**src/rtl/video_pkg.sv**
```systemverilog
// Shared timing defaults, colour constants and pattern-select encoding for the
// video source stage.
package video_pkg;

  localparam int H_ACTIVE_1080 = 1920;
  localparam int H_FP_1080     = 88;
  localparam int H_SYNC_1080   = 44;
  localparam int H_BP_1080     = 148;
  localparam int V_ACTIVE_1080 = 1080;
  localparam int V_FP_1080     = 4;
  localparam int V_SYNC_1080   = 5;
  localparam int V_BP_1080     = 36;

  // Counter widths cover totals up to 4096 pixels x 2048 lines.
  localparam int HCNT_W = 12;
  localparam int VCNT_W = 11;

  localparam logic [23:0] RGB_WHITE   = 24'hFFFFFF;
  localparam logic [23:0] RGB_YELLOW  = 24'hFFFF00;
  localparam logic [23:0] RGB_CYAN    = 24'h00FFFF;
  localparam logic [23:0] RGB_GREEN   = 24'h00FF00;
  localparam logic [23:0] RGB_MAGENTA = 24'hFF00FF;
  localparam logic [23:0] RGB_RED     = 24'hFF0000;
  localparam logic [23:0] RGB_BLUE    = 24'h0000FF;
  localparam logic [23:0] RGB_BLACK   = 24'h000000;

  typedef enum logic [1:0] {
    PAT_BARS  = 2'd0,
    PAT_RAMP  = 2'd1,
    PAT_CHECK = 2'd2,
    PAT_SOLID = 2'd3
  } pattern_e;

  function automatic logic [23:0] bar_colour(input logic [2:0] idx);
    case (idx)
      3'd0:    return RGB_WHITE;
      3'd1:    return RGB_YELLOW;
      3'd2:    return RGB_CYAN;
      3'd3:    return RGB_GREEN;
      3'd4:    return RGB_MAGENTA;
      3'd5:    return RGB_RED;
      3'd6:    return RGB_BLUE;
      default: return RGB_BLACK;
    endcase
  endfunction

endpackage

```
**src/rtl/video_tpg_pattern.sv**
```systemverilog
// Combinational test-pattern generator: maps a pixel position and pattern
// select onto an RGB colour. Blanking is applied by the caller.
module video_tpg_pattern
  import video_pkg::*;
#(
  parameter int H_ACTIVE = H_ACTIVE_1080
) (
  input  logic [HCNT_W-1:0] x_i,
  input  logic [VCNT_W-1:0] y_i,
  input  logic [1:0]        pattern_i,
  input  logic [23:0]       solid_rgb_i,
  output logic [23:0]       rgb_o
);

  localparam int BAR_W = H_ACTIVE / 8;

  logic [2:0] bar_idx;
  logic       unused_y;

  // Threshold compare chain instead of a divide by the bar width.
  always_comb begin
    bar_idx = 3'd0;
    for (int k = 1; k < 8; k++) begin
      if (int'(x_i) >= k * BAR_W) bar_idx = 3'(k);
    end
  end

  always_comb begin
    rgb_o = RGB_BLACK;
    case (pattern_e'(pattern_i))
      PAT_BARS:  rgb_o = bar_colour(bar_idx);
      PAT_RAMP:  rgb_o = {3{x_i[10:3]}};
      PAT_CHECK: rgb_o = (x_i[6] ^ y_i[6]) ? RGB_WHITE : RGB_BLACK;
      PAT_SOLID: rgb_o = solid_rgb_i;
    endcase
  end

  assign unused_y = ^{y_i[VCNT_W-1:7], y_i[5:0]};

endmodule

```
**src/rtl/video_timing_tpg.sv**
```systemverilog
// Raster timing generator with registered blank/sync/RGB outputs driving the
// downstream processing stage. Define TPG_MOTION_EN for horizontal scrolling.
module video_timing_tpg
  import video_pkg::*;
#(
  parameter int H_ACTIVE    = H_ACTIVE_1080,
  parameter int H_FP        = H_FP_1080,
  parameter int H_SYNC      = H_SYNC_1080,
  parameter int H_BP        = H_BP_1080,
  parameter int V_ACTIVE    = V_ACTIVE_1080,
  parameter int V_FP        = V_FP_1080,
  parameter int V_SYNC      = V_SYNC_1080,
  parameter int V_BP        = V_BP_1080,
  parameter int SCROLL_STEP = 4
) (
  input  logic        clk_i,
  input  logic        rst_i,
  input  logic        cen_i,
  input  logic [1:0]  pattern_sel_i,
  input  logic [23:0] solid_rgb_i,
  output logic [23:0] vid_rgb_o,
  output logic [1:0]  vh_blank_o,
  output logic [2:0]  dvh_sync_o,
  output logic [15:0] frame_cnt_o
);

  localparam int H_TOTAL = H_ACTIVE + H_FP + H_SYNC + H_BP;
  localparam int V_TOTAL = V_ACTIVE + V_FP + V_SYNC + V_BP;
  localparam logic [HCNT_W-1:0] H_LAST  = HCNT_W'(H_TOTAL - 1);
  localparam logic [VCNT_W-1:0] V_LAST  = VCNT_W'(V_TOTAL - 1);
  localparam logic [HCNT_W-1:0] HS_BEG  = HCNT_W'(H_ACTIVE + H_FP);
  localparam logic [HCNT_W-1:0] HS_END  = HCNT_W'(H_ACTIVE + H_FP + H_SYNC);
  localparam logic [VCNT_W-1:0] VS_BEG  = VCNT_W'(V_ACTIVE + V_FP);
  localparam logic [VCNT_W-1:0] VS_END  = VCNT_W'(V_ACTIVE + V_FP + V_SYNC);

  logic [HCNT_W-1:0] hcnt_q, hcnt_d;
  logic [VCNT_W-1:0] vcnt_q, vcnt_d;
  logic [15:0]       frame_q, frame_d;
  logic [1:0]        pat_q, pat_d;
  logic [23:0]       rgb_q, rgb_d;
  logic [1:0]        blank_q, blank_d;
  logic [2:0]        sync_q, sync_d;

  logic              h_wrap, v_wrap, at_origin;
  logic              hblank, vblank, hsync, vsync, de;
  logic [1:0]        pat_eff;
  logic [HCNT_W-1:0] x;
  logic [23:0]       pat_rgb;

  assign h_wrap    = (hcnt_q == H_LAST);
  assign v_wrap    = (vcnt_q == V_LAST);
  assign at_origin = (hcnt_q == '0) && (vcnt_q == '0);

  assign hblank = (hcnt_q >= HCNT_W'(H_ACTIVE));
  assign vblank = (vcnt_q >= VCNT_W'(V_ACTIVE));
  assign hsync  = (hcnt_q >= HS_BEG) && (hcnt_q < HS_END);
  assign vsync  = (vcnt_q >= VS_BEG) && (vcnt_q < VS_END);
  assign de     = ~hblank & ~vblank;

  // The first pixel of a frame already uses the select being latched there,
  // so a change applies to the whole following frame.
  assign pat_eff = at_origin ? pattern_sel_i : pat_q;

`ifdef TPG_MOTION_EN
  logic [11:0] scroll_q, scroll_d;
  logic [12:0] x_sum, scroll_sum;

  // Both sums stay below 2*H_ACTIVE while active, so one subtract is a modulo.
  always_comb begin
    x_sum      = {1'b0, hcnt_q} + {1'b0, scroll_q};
    x          = (x_sum >= 13'(H_ACTIVE)) ? 12'(x_sum - 13'(H_ACTIVE)) : x_sum[11:0];
    scroll_sum = {1'b0, scroll_q} + 13'(SCROLL_STEP);
    scroll_d   = scroll_q;
    if (cen_i && h_wrap && v_wrap) begin
      scroll_d = (scroll_sum >= 13'(H_ACTIVE)) ? 12'(scroll_sum - 13'(H_ACTIVE))
                                               : scroll_sum[11:0];
    end
  end

  always_ff @(posedge clk_i) begin
    if (rst_i) scroll_q <= '0;
    else       scroll_q <= scroll_d;
  end
`else
  assign x = hcnt_q;
`endif

  video_tpg_pattern #(
    .H_ACTIVE (H_ACTIVE)
  ) u_pattern (
    .x_i         (x),
    .y_i         (vcnt_q),
    .pattern_i   (pat_eff),
    .solid_rgb_i (solid_rgb_i),
    .rgb_o       (pat_rgb)
  );

  always_comb begin
    hcnt_d  = hcnt_q;
    vcnt_d  = vcnt_q;
    frame_d = frame_q;
    pat_d   = pat_q;
    rgb_d   = rgb_q;
    blank_d = blank_q;
    sync_d  = sync_q;
    if (cen_i) begin
      hcnt_d = h_wrap ? '0 : hcnt_q + 1'b1;
      if (h_wrap) begin
        vcnt_d = v_wrap ? '0 : vcnt_q + 1'b1;
        if (v_wrap) frame_d = frame_q + 16'd1;
      end
      if (at_origin) pat_d = pattern_sel_i;
      blank_d = {vblank, hblank};
      sync_d  = {de, vsync, hsync};
      rgb_d   = de ? pat_rgb : RGB_BLACK;
    end
  end

  always_ff @(posedge clk_i) begin
    if (rst_i) begin
      hcnt_q  <= '0;
      vcnt_q  <= '0;
      frame_q <= '0;
      pat_q   <= '0;
      rgb_q   <= RGB_BLACK;
      blank_q <= 2'b11;
      sync_q  <= 3'b000;
    end else begin
      hcnt_q  <= hcnt_d;
      vcnt_q  <= vcnt_d;
      frame_q <= frame_d;
      pat_q   <= pat_d;
      rgb_q   <= rgb_d;
      blank_q <= blank_d;
      sync_q  <= sync_d;
    end
  end

  assign vid_rgb_o   = rgb_q;
  assign vh_blank_o  = blank_q;
  assign dvh_sync_o  = sync_q;
  assign frame_cnt_o = frame_q;

endmodule
```
**config.mk**
```make
export PLATFORM = ihp-sg13g2
export DESIGN_NAME = video_timing_tpg
export DESIGN_NICKNAME = d
export VERILOG_FILES = /design/src/rtl/video_pkg.sv /design/src/rtl/video_tpg_pattern.sv /design/src/rtl/video_timing_tpg.sv
export SDC_FILE = /design/constraint.sdc
export NUM_CORES = 1
export LEC_CHECK = 0
export BUFFER_PORTS_ARGS = -buffer_cell sg13g2_buf_2
export CORE_ASPECT_RATIO = 0.7
export CORE_MARGIN = 22
export CORE_UTILIZATION = 60
export DETAILED_ROUTE_END_ITERATION = 12
export PLACE_DENSITY_LB_ADDON = 0.12
export SLEW_MARGIN = 15
export SYNTH_ARGS = -nofsm -noshare
export SYNTH_HDL_FRONTEND = slang
export SYNTH_SLANG_ARGS = --single-unit
```
**constraint.sdc**
```tcl
create_clock -name clk_i -period 2.4 [get_ports clk_i]
set_input_delay 0.36 -clock clk_i [delete_from_list [all_inputs] [get_ports clk_i]]
set_output_delay 0.36 -clock clk_i [all_outputs]
set_load 0.01 [all_outputs]
```
==> reports/results.md, run 1 <==
Timing
- final worst slack: 0.551 ns
- setup TNS after final layout: 0 ns
- Max Fclk: 541 MHz
- Final period util: 0.770
- clock period minus worst slack: 1.85 ns
- remaining max-slew budget at the tightest pin: 0.822
- Final setup violation count: 0
- max-fanout violation count: 1
- unrepaired setup endpoints after global routing: no
- worst clock skew: 0.00375 ns
- final-layout worst hold slack: 0.206 ns
- final slew viol count: 0
- slew of the pin with the lowest slew margin: 0.447 ns
- final hold violation count: 0

Worst setup path
- number of cell instances on the worst register-to-register path: 7
- Worst R2R Start: hcnt_q[1]
- number of stages on the worst setup path: 7
- startpoint-to-endpoint class of the critical path: register to register
- Reg2Reg Capture Point: frame_cnt_o[5]
- Cell Chain, Critical Path: and4_1, nand3_1, nor4_2, buf_1, nand4_1, xor2_1, nor2_1
- CP startpoint kind: register
- worst reg-to-reg setup slack: 0.55 ns
- crit-path max cell delay: 0.37 ns
- Crit path required time: 2.61 ns
- biggest fanout along the worst timing path: 7
- delay-heaviest family, CP: simple AND/OR/NAND/NOR gates
- Crit path arrival time: 2.06 ns
- category of the worst setup path capture point: register
- crit path buf inv count: 1
- cell type of the slowest stage on the worst timing path: sg13g2_nor4_2

Route
- residual antenna-violating net count after detailed routing: 0
- ratio of routed vias to standard cells: 5.77
- number of design-rule violations left by the first detailed-router iteration: 225
- routed wire length: 15.0 mm
- Avg WL per Cell: 24.3 microns
- total vias in the final route: 3579
- first-pass iteration count of the detailed router: 4
- remaining design rule violation count: 0

Pwr
- share of total power consumed by net switching: 0.174
- Static Leak: 245 nW
- sequential share of power: 0.614
- peak supply drop: 3520 uV
- clock group share of total power: 0.315
- Final Power: 2.70 mW
- design internal power: 2.23 mW
- power density normalized to cell area: 309 mW/mm^2
- Sw Pwr: 0.470 mW
- logic gate share of total power: 0.071

Floorplanning
- core box area: 0.0120 sq mm
- tap cell count: 0
- initial cell density of the core: 0.612
- horizontal die dimension: 176 microns
- number of I/O pins: 74
- number of placement rows: 24
- die height: 137 microns
- die outline area: 0.0240 sq mm

Clocking
- CTS sink count: 70
- clock tree from TritonCTS: done
- worst-skew pair later-pin latency: 0.33 ns
- deepest clock path buffer count: 2
- buffer type at the clock tree root: sg13g2_buf_4
- maximum level of the CTS H-tree: 4
- number of buffers inserted for hold repair after clock tree synthesis: 0
- Post-CTS Setup Inserts: 0
- TritonCTS buffer count: 17
- clock-pin slew on the worst setup and hold paths: 0.03 ns
- count of cells resized by post-cts repair: 0

Placement
- setup slack at placement: 0.467 ns
- GPL Wtd Cong: 0.549
- Post-Place Cell Area: 0.00831 sq mm
- final HPWL from detailed placement: 12.0 mm
- Port Buf Inserts: 73
- placed instance count: 593

Finish
- number of cells in the finished layout apart from fillers: 620
- number of filler instances in the final layout: 571
- FF+latch area: 0.00343 sq mm
- most frequent cells in the layout: sg13g2_buf_2 (73), sg13g2_dfrbpq_1 (70), sg13g2_tiehi (70)
- area used by multi-input combinational logic: 0.00335 sq mm
- area delta synth->final: 19.4%
- Antenna Cells: 0
- utilization after layout: 0.731
- net count reported at finish: 641
- fraction of final layout cells sized beyond drive strength 1: 0.161
- leading cell type in the layout, fill and taps excluded: sg13g2_buf_2
- post-route design area: 0.00876 sq mm

Global routing
- total track usage: 0.0864
- antenna violations before repair: 0
- final global-route overflow total: 0
- pin count of the biggest net entering global routing: 17
- first-pass GRT wire length: 23.2 mm
- number of global-route vias before repair: 3626

Yosys
- sequential-to-total area share from yosys stat: 0.468
- synthesized flop and latch total: 70
- synthesized area per cell: 16.1 sq um
- Yosys warning total: 1
- Mapped Area: 0.00733 sq mm
- synthesized instance count: 456
- number of distinct library cell variants in the gate-level netlist after synthesis: 34
- Post-synth top flop: sg13g2_dfrbpq_1

Hold path
- end point of the worst hold path: vid_rgb_o[0]
- path type of the worst min-delay path: input pin to register
- number of instances on the worst hold path: 2
- worst hold start: rst_i

Run
- number of max-cap violations: 0

Outcome
- status: finished with violations
- failing checks: fanout limit

==> logic make-up after synthesis <==
kind of cell	count (synthesis)	synth area share
AOI/OAI and AO/OA	92	0.137
xor gates and xnor gates	35	0.0693
buffers and inverters	60	0.0745
DFF	70	0.468
other	1	0.000990
and+or+nand+nor	198	0.251
==> layer usage <==
layer	track usage	vias to the layer above	wire, microns
Metal4	0.00118	0	536
Metal5	0	-	0
Metal1	-	1887	-
Metal3	0.137	97	6710
Metal2	0.219	1595	7790
==> power groups by stage <==
stage / registers [mW] / clock network [mW] / logic [mW]
finish: 1.66 / 0.851 / 0.191
global route: 1.66 / 0.917 / 0.211
CTS: 1.66 / 0.871 / 0.189
detailed placement: 1.68 / 0 / 0.188
global placement: 1.67 / 0 / 0.185
floorplan: 1.68 / 0 / 0.112
==> cell usage after synthesis, types with 15 or more instances <==
master           number  area share
sg13g2_buf_1         20       0.020
sg13g2_a21oi_1       21       0.026
sg13g2_a221oi_1      19       0.038
sg13g2_xor2_1        20       0.040
sg13g2_inv_1         21       0.016
sg13g2_nand2_1       46       0.046
sg13g2_xnor2_1       15       0.030
sg13g2_dfrbpq_1      70        0.47
sg13g2_nor2_1        43       0.043
sg13g2_nand3_1       24       0.030
sg13g2_nand4_1       17       0.025
sg13g2_o21ai_1       31       0.038
==> worst max path at each step <==
stage	start	to	slack [ns]
floorplan	cen_i	vcnt_q[10]	0.89
finish	hcnt_q[1]	frame_cnt_o[5]	0.55
detailed placement	cen_i	frame_cnt_o[5]	0.47
global route	hcnt_q[2]	frame_cnt_o[3]	0.41
CTS	hcnt_q[2]	frame_cnt_o[5]	0.59
global placement	cen_i	frame_cnt_o[3]	0.52
==> sequential cells by signal, summed over array words and instances (netlist names) <==
name / count
hcnt_q: 12
dvh_sync_o: 3
vh_blank_o: 2
vcnt_q: 11
frame_cnt_o: 16
vid_rgb_o: 24
pat_q: 2
==> final cells by class <==
type / count / share of cell area
Clock inverter: 10 / 0.00622
Clock buffer: 17 / 0.0447
Tie cell: 70 / 0.0580
Sequential cell: 70 / 0.392
Timing Repair Buffer: 107 / 0.104
Multi-Input combinational cell: 325 / 0.383
Inverter: 21 / 0.0131
(Power assumes the default switching activity.)
==> inputs of run 2 (changes only) <==
CORE_UTILIZATION = 52   (was 60)
clock period = 1.6 ns   (was 2.4 ns; I/O delays follow)
==> run 2 against run 1 <==
The run still ends with fanout limit unresolved. Design area is 7.2% higher. Sequential share of layout area fell by 2.6 points. Critical endpoint is now vid_rgb_o[0]. Count of clock-buffer cells in the layout unchanged. Sequential cell count stayed put. Largest cell class unchanged. Via count is 4.2% higher.
==> reports/results.md, run 2 (same netlist as run 1, synthesis figures left out) <==
Route
- first-pass iteration count of the detailed router: 4
- total length of routed Metal3 wires: 7.82 mm
- routed wire length: 16.1 mm
- Avg WL per Cell: 25.0 microns
- sum of routed wire segments on Metal2: 7.91 mm
- residual antenna-violating net count after detailed routing: 0
- ratio of routed vias to standard cells: 5.78
- total length of routed Metal4 wires: 372 microns
- total vias in the final route: 3729
- number of design-rule violations left by the first detailed-router iteration: 266
- remaining design rule violation count: 0

Worst setup path
- CP startpoint kind: register
- launch point of the worst path: vcnt_q[4]
- biggest fanout along the worst timing path: 8
- startpoint-to-endpoint class of the critical path: register to register
- category of the worst setup path capture point: register
- worst reg-to-reg setup slack: 0.03 ns
- Crit path required time: 1.75 ns
- Worst R2R Start: vcnt_q[4]
- Crit path arrival time: 1.72 ns

Hold path
- worst hold start: rst_i
- path type of the worst min-delay path: input pin to register

Clocking
- clock-pin slew on the worst setup and hold paths: 0.03 ns
- TritonCTS buffer count: 17
- worst-skew pair later-pin latency: 0.29 ns
- number of buffers inserted for hold repair after clock tree synthesis: 0
- clock tree from TritonCTS: done
- buffer type at the clock tree root: sg13g2_buf_8
- maximum level of the CTS H-tree: 4
- deepest clock path buffer count: 2
- CTS sink count: 70

Placement
- placed instance count: 610
- Post-Place Cell Area: 0.00848 sq mm
- Port Buf Inserts: 73
- final HPWL from detailed placement: 12.7 mm
- GPL Wtd Cong: 0.568
- setup slack at placement: 0.00913 ns

Pwr
- peak supply drop: 19700 uV
- sequential share of power: 0.505
- Static Leak: 341 nW
- clock group share of total power: 0.433
- Final Power: 4.95 mW
- design internal power: 4.11 mW
- Sw Pwr: 0.837 mW
- power density normalized to cell area: 527 mW/mm^2
- logic gate share of total power: 0.062
- share of total power consumed by net switching: 0.169

Finish
- most frequent cells in the layout: sg13g2_buf_2 (83), sg13g2_tiehi (70), sg13g2_dfrbpq_1 (67)
- FF+latch area: 0.00343 sq mm
- Antenna Cells: 0
- area used by multi-input combinational logic: 0.00337 sq mm
- number of filler instances in the final layout: 702
- area delta synth->final: 28.0%
- fraction of final layout cells sized beyond drive strength 1: 0.189
- utilization after layout: 0.675
- net count reported at finish: 666
- leading cell type in the layout, fill and taps excluded: sg13g2_buf_2
- max reg flops: 24
- post-route design area: 0.00939 sq mm
- number of cells in the finished layout apart from fillers: 645

Floorplanning
- die height: 143 microns
- core box area: 0.0139 sq mm
- horizontal die dimension: 186 microns
- initial cell density of the core: 0.527
- die outline area: 0.0267 sq mm
- number of I/O pins: 74
- number of placement rows: 26
- tap cell count: 0

Global routing
- antenna violations before repair: 0
- pin count of the biggest net entering global routing: 17
- first-pass GRT wire length: 24.6 mm
- final global-route overflow total: 0
- total track usage: 0.0823
- number of global-route vias before repair: 3963

Timing
- clock period minus worst slack: 1.57 ns
- max-fanout violation count: 1
- remaining max-slew budget at the tightest pin: 0.875
- final hold violation count: 0
- worst clock skew: 0.00400 ns
- setup TNS after final layout: 0 ns
- final worst slack: 0.0273 ns
- Max Fclk: 636 MHz
- Final setup violation count: 0
- final slew viol count: 0
- final-layout worst hold slack: 0.154 ns
- slew of the pin with the lowest slew margin: 0.313 ns
- unrepaired setup endpoints after global routing: yes
- Final period util: 0.983

Outcome
- status: finished with violations
- failing checks: fanout limit

Run
- number of max-cap violations: 0

run 2: cell types whose count changed in the layout (fill, tap and decap cells not counted), moves of 2 or more:
cell,previous run,this run
sg13g2_dfrbpq_2,0,3
sg13g2_buf_8,16,3
sg13g2_dfrbpq_1,70,67
sg13g2_buf_1,34,44
sg13g2_buf_2,73,83
sg13g2_buf_16,0,16
sg13g2_buf_4,1,3
run 2: worst paths after layout:
check / end / cells after the start
worst max-delay path: vid_rgb_o[0] / 8
worst min-delay path: vid_rgb_o[2] / 2
worst max register to register: vid_rgb_o[0] / 8
worst min register to register: dvh_sync_o[1] / 2
run 2: layout make-up:
type,count,share of cell area
inverter,21,0.0122
clock buffer,17,0.0798
sequential,70,0.366
tie,70,0.0541
timing repair buffer,132,0.124
clock inverter,10,0.00580
multi-input combinational,325,0.358
run 2: power groups by stage:
stage / sequential [mW] / clock [mW] / combinational, mW
floorplan: 2.52 / 0 / 0.168
global placement: 2.51 / 0 / 0.290
detailed placement: 2.52 / 0 / 0.293
CTS: 2.50 / 2.17 / 0.295
global route: 2.50 / 2.24 / 0.334
finish: 2.50 / 2.14 / 0.305
run 2: critical path, stage by stage, from the launching register on:
cell and delay [ns]:
sg13g2_dfrbpq_2 0.20, sg13g2_nor4_2 0.18, sg13g2_buf_2 0.13, sg13g2_nand4_1 0.14, sg13g2_or4_1 0.26, sg13g2_a221oi_1 0.19, sg13g2_nand2b_1 0.09, sg13g2_buf_4 0.11
sg13g2_a221oi_1 0.14
run 2: repair_timing:
| action | 4_1_cts | 5_1_grt |
|---|---|---|
| setup buffers | 0 | 8 |
| pin swaps | 0 | 9 |
| gates resized for setup | 1 | 12 |
| endpoints found under the setup margin | 1 | 36 |
run 2: per-layer routing:
layer   share of wire  up-vias  global-route usage
Metal1              -     1941                   -
Metal2           0.49     1706               0.185
Metal3           0.49       82               0.147
Metal4          0.023        0            0.000877
Metal5              0        -                   0
==> inputs of run 3 (changes only) <==
==> constraint.sdc (replaced) <==
create_clock -name clk_i -period 1.6 [get_ports clk_i]
set_input_delay 0.48 -clock clk_i [delete_from_list [all_inputs] [get_ports clk_i]]
set_output_delay 0.48 -clock clk_i [all_outputs]
set_load 0.01 [all_outputs]
==> run 3 against run 2 <==
The run still ends with fanout limit unresolved. Combinational power grew 2%. Setup slack gained 0.038 ns. Worst hold slack gained 0.15 ns. Sequential share of layout area shrank 0.39 points. Critical path type unchanged. Maximum frequency grew 2.5%. Die area is the same. Largest power group unchanged. Total power grew 0.24%. Sequential power is essentially flat. Register-to-register slack gained 0.04 ns.
==> reports/results.md, run 3 (same netlist as run 1, synthesis figures left out) <==
Outcome
- status: finished with violations
- failing checks: fanout limit

Route
- ratio of routed vias to standard cells: 5.64
- routed wire length: 15.7 mm
- residual antenna-violating net count after detailed routing: 0
- remaining design rule violation count: 0
- first-pass iteration count of the detailed router: 4
- number of design-rule violations left by the first detailed-router iteration: 150
- total vias in the final route: 3671
- Avg WL per Cell: 24.1 microns

Finish
- area delta synth->final: 29.4%
- max reg flops: 24
- most frequent cells in the layout: sg13g2_buf_2 (80), sg13g2_tiehi (70), sg13g2_dfrbpq_1 (67)
- number of cells in the finished layout apart from fillers: 651
- fraction of final layout cells sized beyond drive strength 1: 0.189
- net count reported at finish: 672
- leading cell type in the layout, fill and taps excluded: sg13g2_buf_2
- post-route design area: 0.00949 sq mm
- Antenna Cells: 0
- utilization after layout: 0.682

Timing
- slew of the pin with the lowest slew margin: 0.285 ns
- final slew viol count: 0
- Max Fclk: 651 MHz
- remaining max-slew budget at the tightest pin: 0.886
- unrepaired setup endpoints after global routing: yes
- final hold violation count: 0
- clock period minus worst slack: 1.54 ns
- Final setup violation count: 0
- worst clock skew: 0.0117 ns
- max-fanout violation count: 1
- Final period util: 0.959

Floorplanning
- number of placement rows: 26
- core box area: 0.0139 sq mm
- initial cell density of the core: 0.527
- die outline area: 0.0267 sq mm
- die height: 143 microns
- horizontal die dimension: 186 microns
- tap cell count: 0
- number of I/O pins: 74

Pwr
- clock group share of total power: 0.434
- sequential share of power: 0.503
- Static Leak: 333 nW
- Final Power: 4.96 mW
- share of total power consumed by net switching: 0.170
- power density normalized to cell area: 522 mW/mm^2
- peak supply drop: 14300 uV
- design internal power: 4.11 mW
- logic gate share of total power: 0.063
- Sw Pwr: 0.842 mW

Placement
- final HPWL from detailed placement: 12.3 mm
- GPL Wtd Cong: 0.543
- Port Buf Inserts: 73
- Post-Place Cell Area: 0.00862 sq mm
- placed instance count: 621

Global routing
- first-pass GRT wire length: 24.5 mm
- antenna violations before repair: 0
- number of global-route vias before repair: 3904
- final global-route overflow total: 0
- total track usage: 0.0814
- pin count of the biggest net entering global routing: 17

Worst setup path
- category of the worst setup path capture point: register
- Crit path required time: 1.75 ns
- Crit path arrival time: 1.68 ns
- biggest fanout along the worst timing path: 8
- CP startpoint kind: register
- startpoint-to-endpoint class of the critical path: register to register

Clocking
- CTS sink count: 70
- number of buffers inserted for hold repair after clock tree synthesis: 0
- deepest clock path buffer count: 2
- worst-skew pair later-pin latency: 0.30 ns
- TritonCTS buffer count: 17
- buffer type at the clock tree root: sg13g2_buf_8
- clock tree from TritonCTS: done
- maximum level of the CTS H-tree: 4
- clock-pin slew on the worst setup and hold paths: 0.03 ns

Hold path
- path type of the worst min-delay path: register to register

Run
- number of max-cap violations: 0

-- run 3: power groups by stage --
stage	Clock [mW]	Sequential (mW)	Combinational (mW)
after floorplan	0	2.52	0.168
after global placement	0	2.51	0.302
after detailed placement	0	2.51	0.303
after CTS	2.18	2.49	0.304
after global routing	2.24	2.50	0.343
final	2.15	2.49	0.312
-- run 3: layout make-up --
class                      instances  area, sq um
sequential                        70         3430
fill                             706         4430
multi-input combinational        325         3380
clock buffer                      17          749
timing repair buffer             138         1250
tie                               70          508
clock inverter                    10         54.4
inverter                          21          114
-- run 3: what timing repair did --
item	in CTS	in global routing
setup buffers	0	3
endpoints found under the hold margin	0	0
resized for setup	0	8
pin swaps	1	13
setup endpoints to repair	1	22
-- run 3: through the flow --
step	worst slack, ns	hold slack, ns	TNS, ns
floorplan	-0.0260	0.305	-0.0260
global placement	-0.0137	0.292	-0.0208
detailed placement	-0.0829	0.306	-0.255
CTS	0.00120	0.314	0
global route	-0.0466	0.334	-0.379
finish	0.0650	0.307	0
-- run 3: worst max-delay path: stages (launching register included) --
cell and delay [ns]:
sg13g2_dfrbpq_2 0.18, sg13g2_nor4_2 0.21, sg13g2_nand4_1 0.20, sg13g2_or4_1 0.28, sg13g2_a221oi_1 0.17, sg13g2_nand2b_1 0.09, sg13g2_buf_4 0.11, sg13g2_a221oi_1 0.14
-- run 3: path summary, 6_finish.rpt --
| kind | start | endpoint | slack (ns) | depth (start not counted) |
|---|---|---|---|---|
| setup reg to reg | vcnt_q[3] | vid_rgb_o[0] | 0.06 | 7 |
| setup / recovery | vcnt_q[3] | vid_rgb_o[0] | 0.06 | 7 |
| hold / removal | dvh_sync_o[2] | dvh_sync_o[2] | 0.31 | 2 |
| hold reg to reg | dvh_sync_o[2] | dvh_sync_o[2] | 0.31 | 2 |
-- run 3: metal layers --
layer   up-vias  track usage  share of wire  routed length, microns
Metal5        -            0              0                       0
Metal4        0     0.000526          0.023                     355
Metal3       71        0.143           0.47                    7390
Metal1     1953            -              -                       -
Metal2     1647        0.187           0.51                    7940
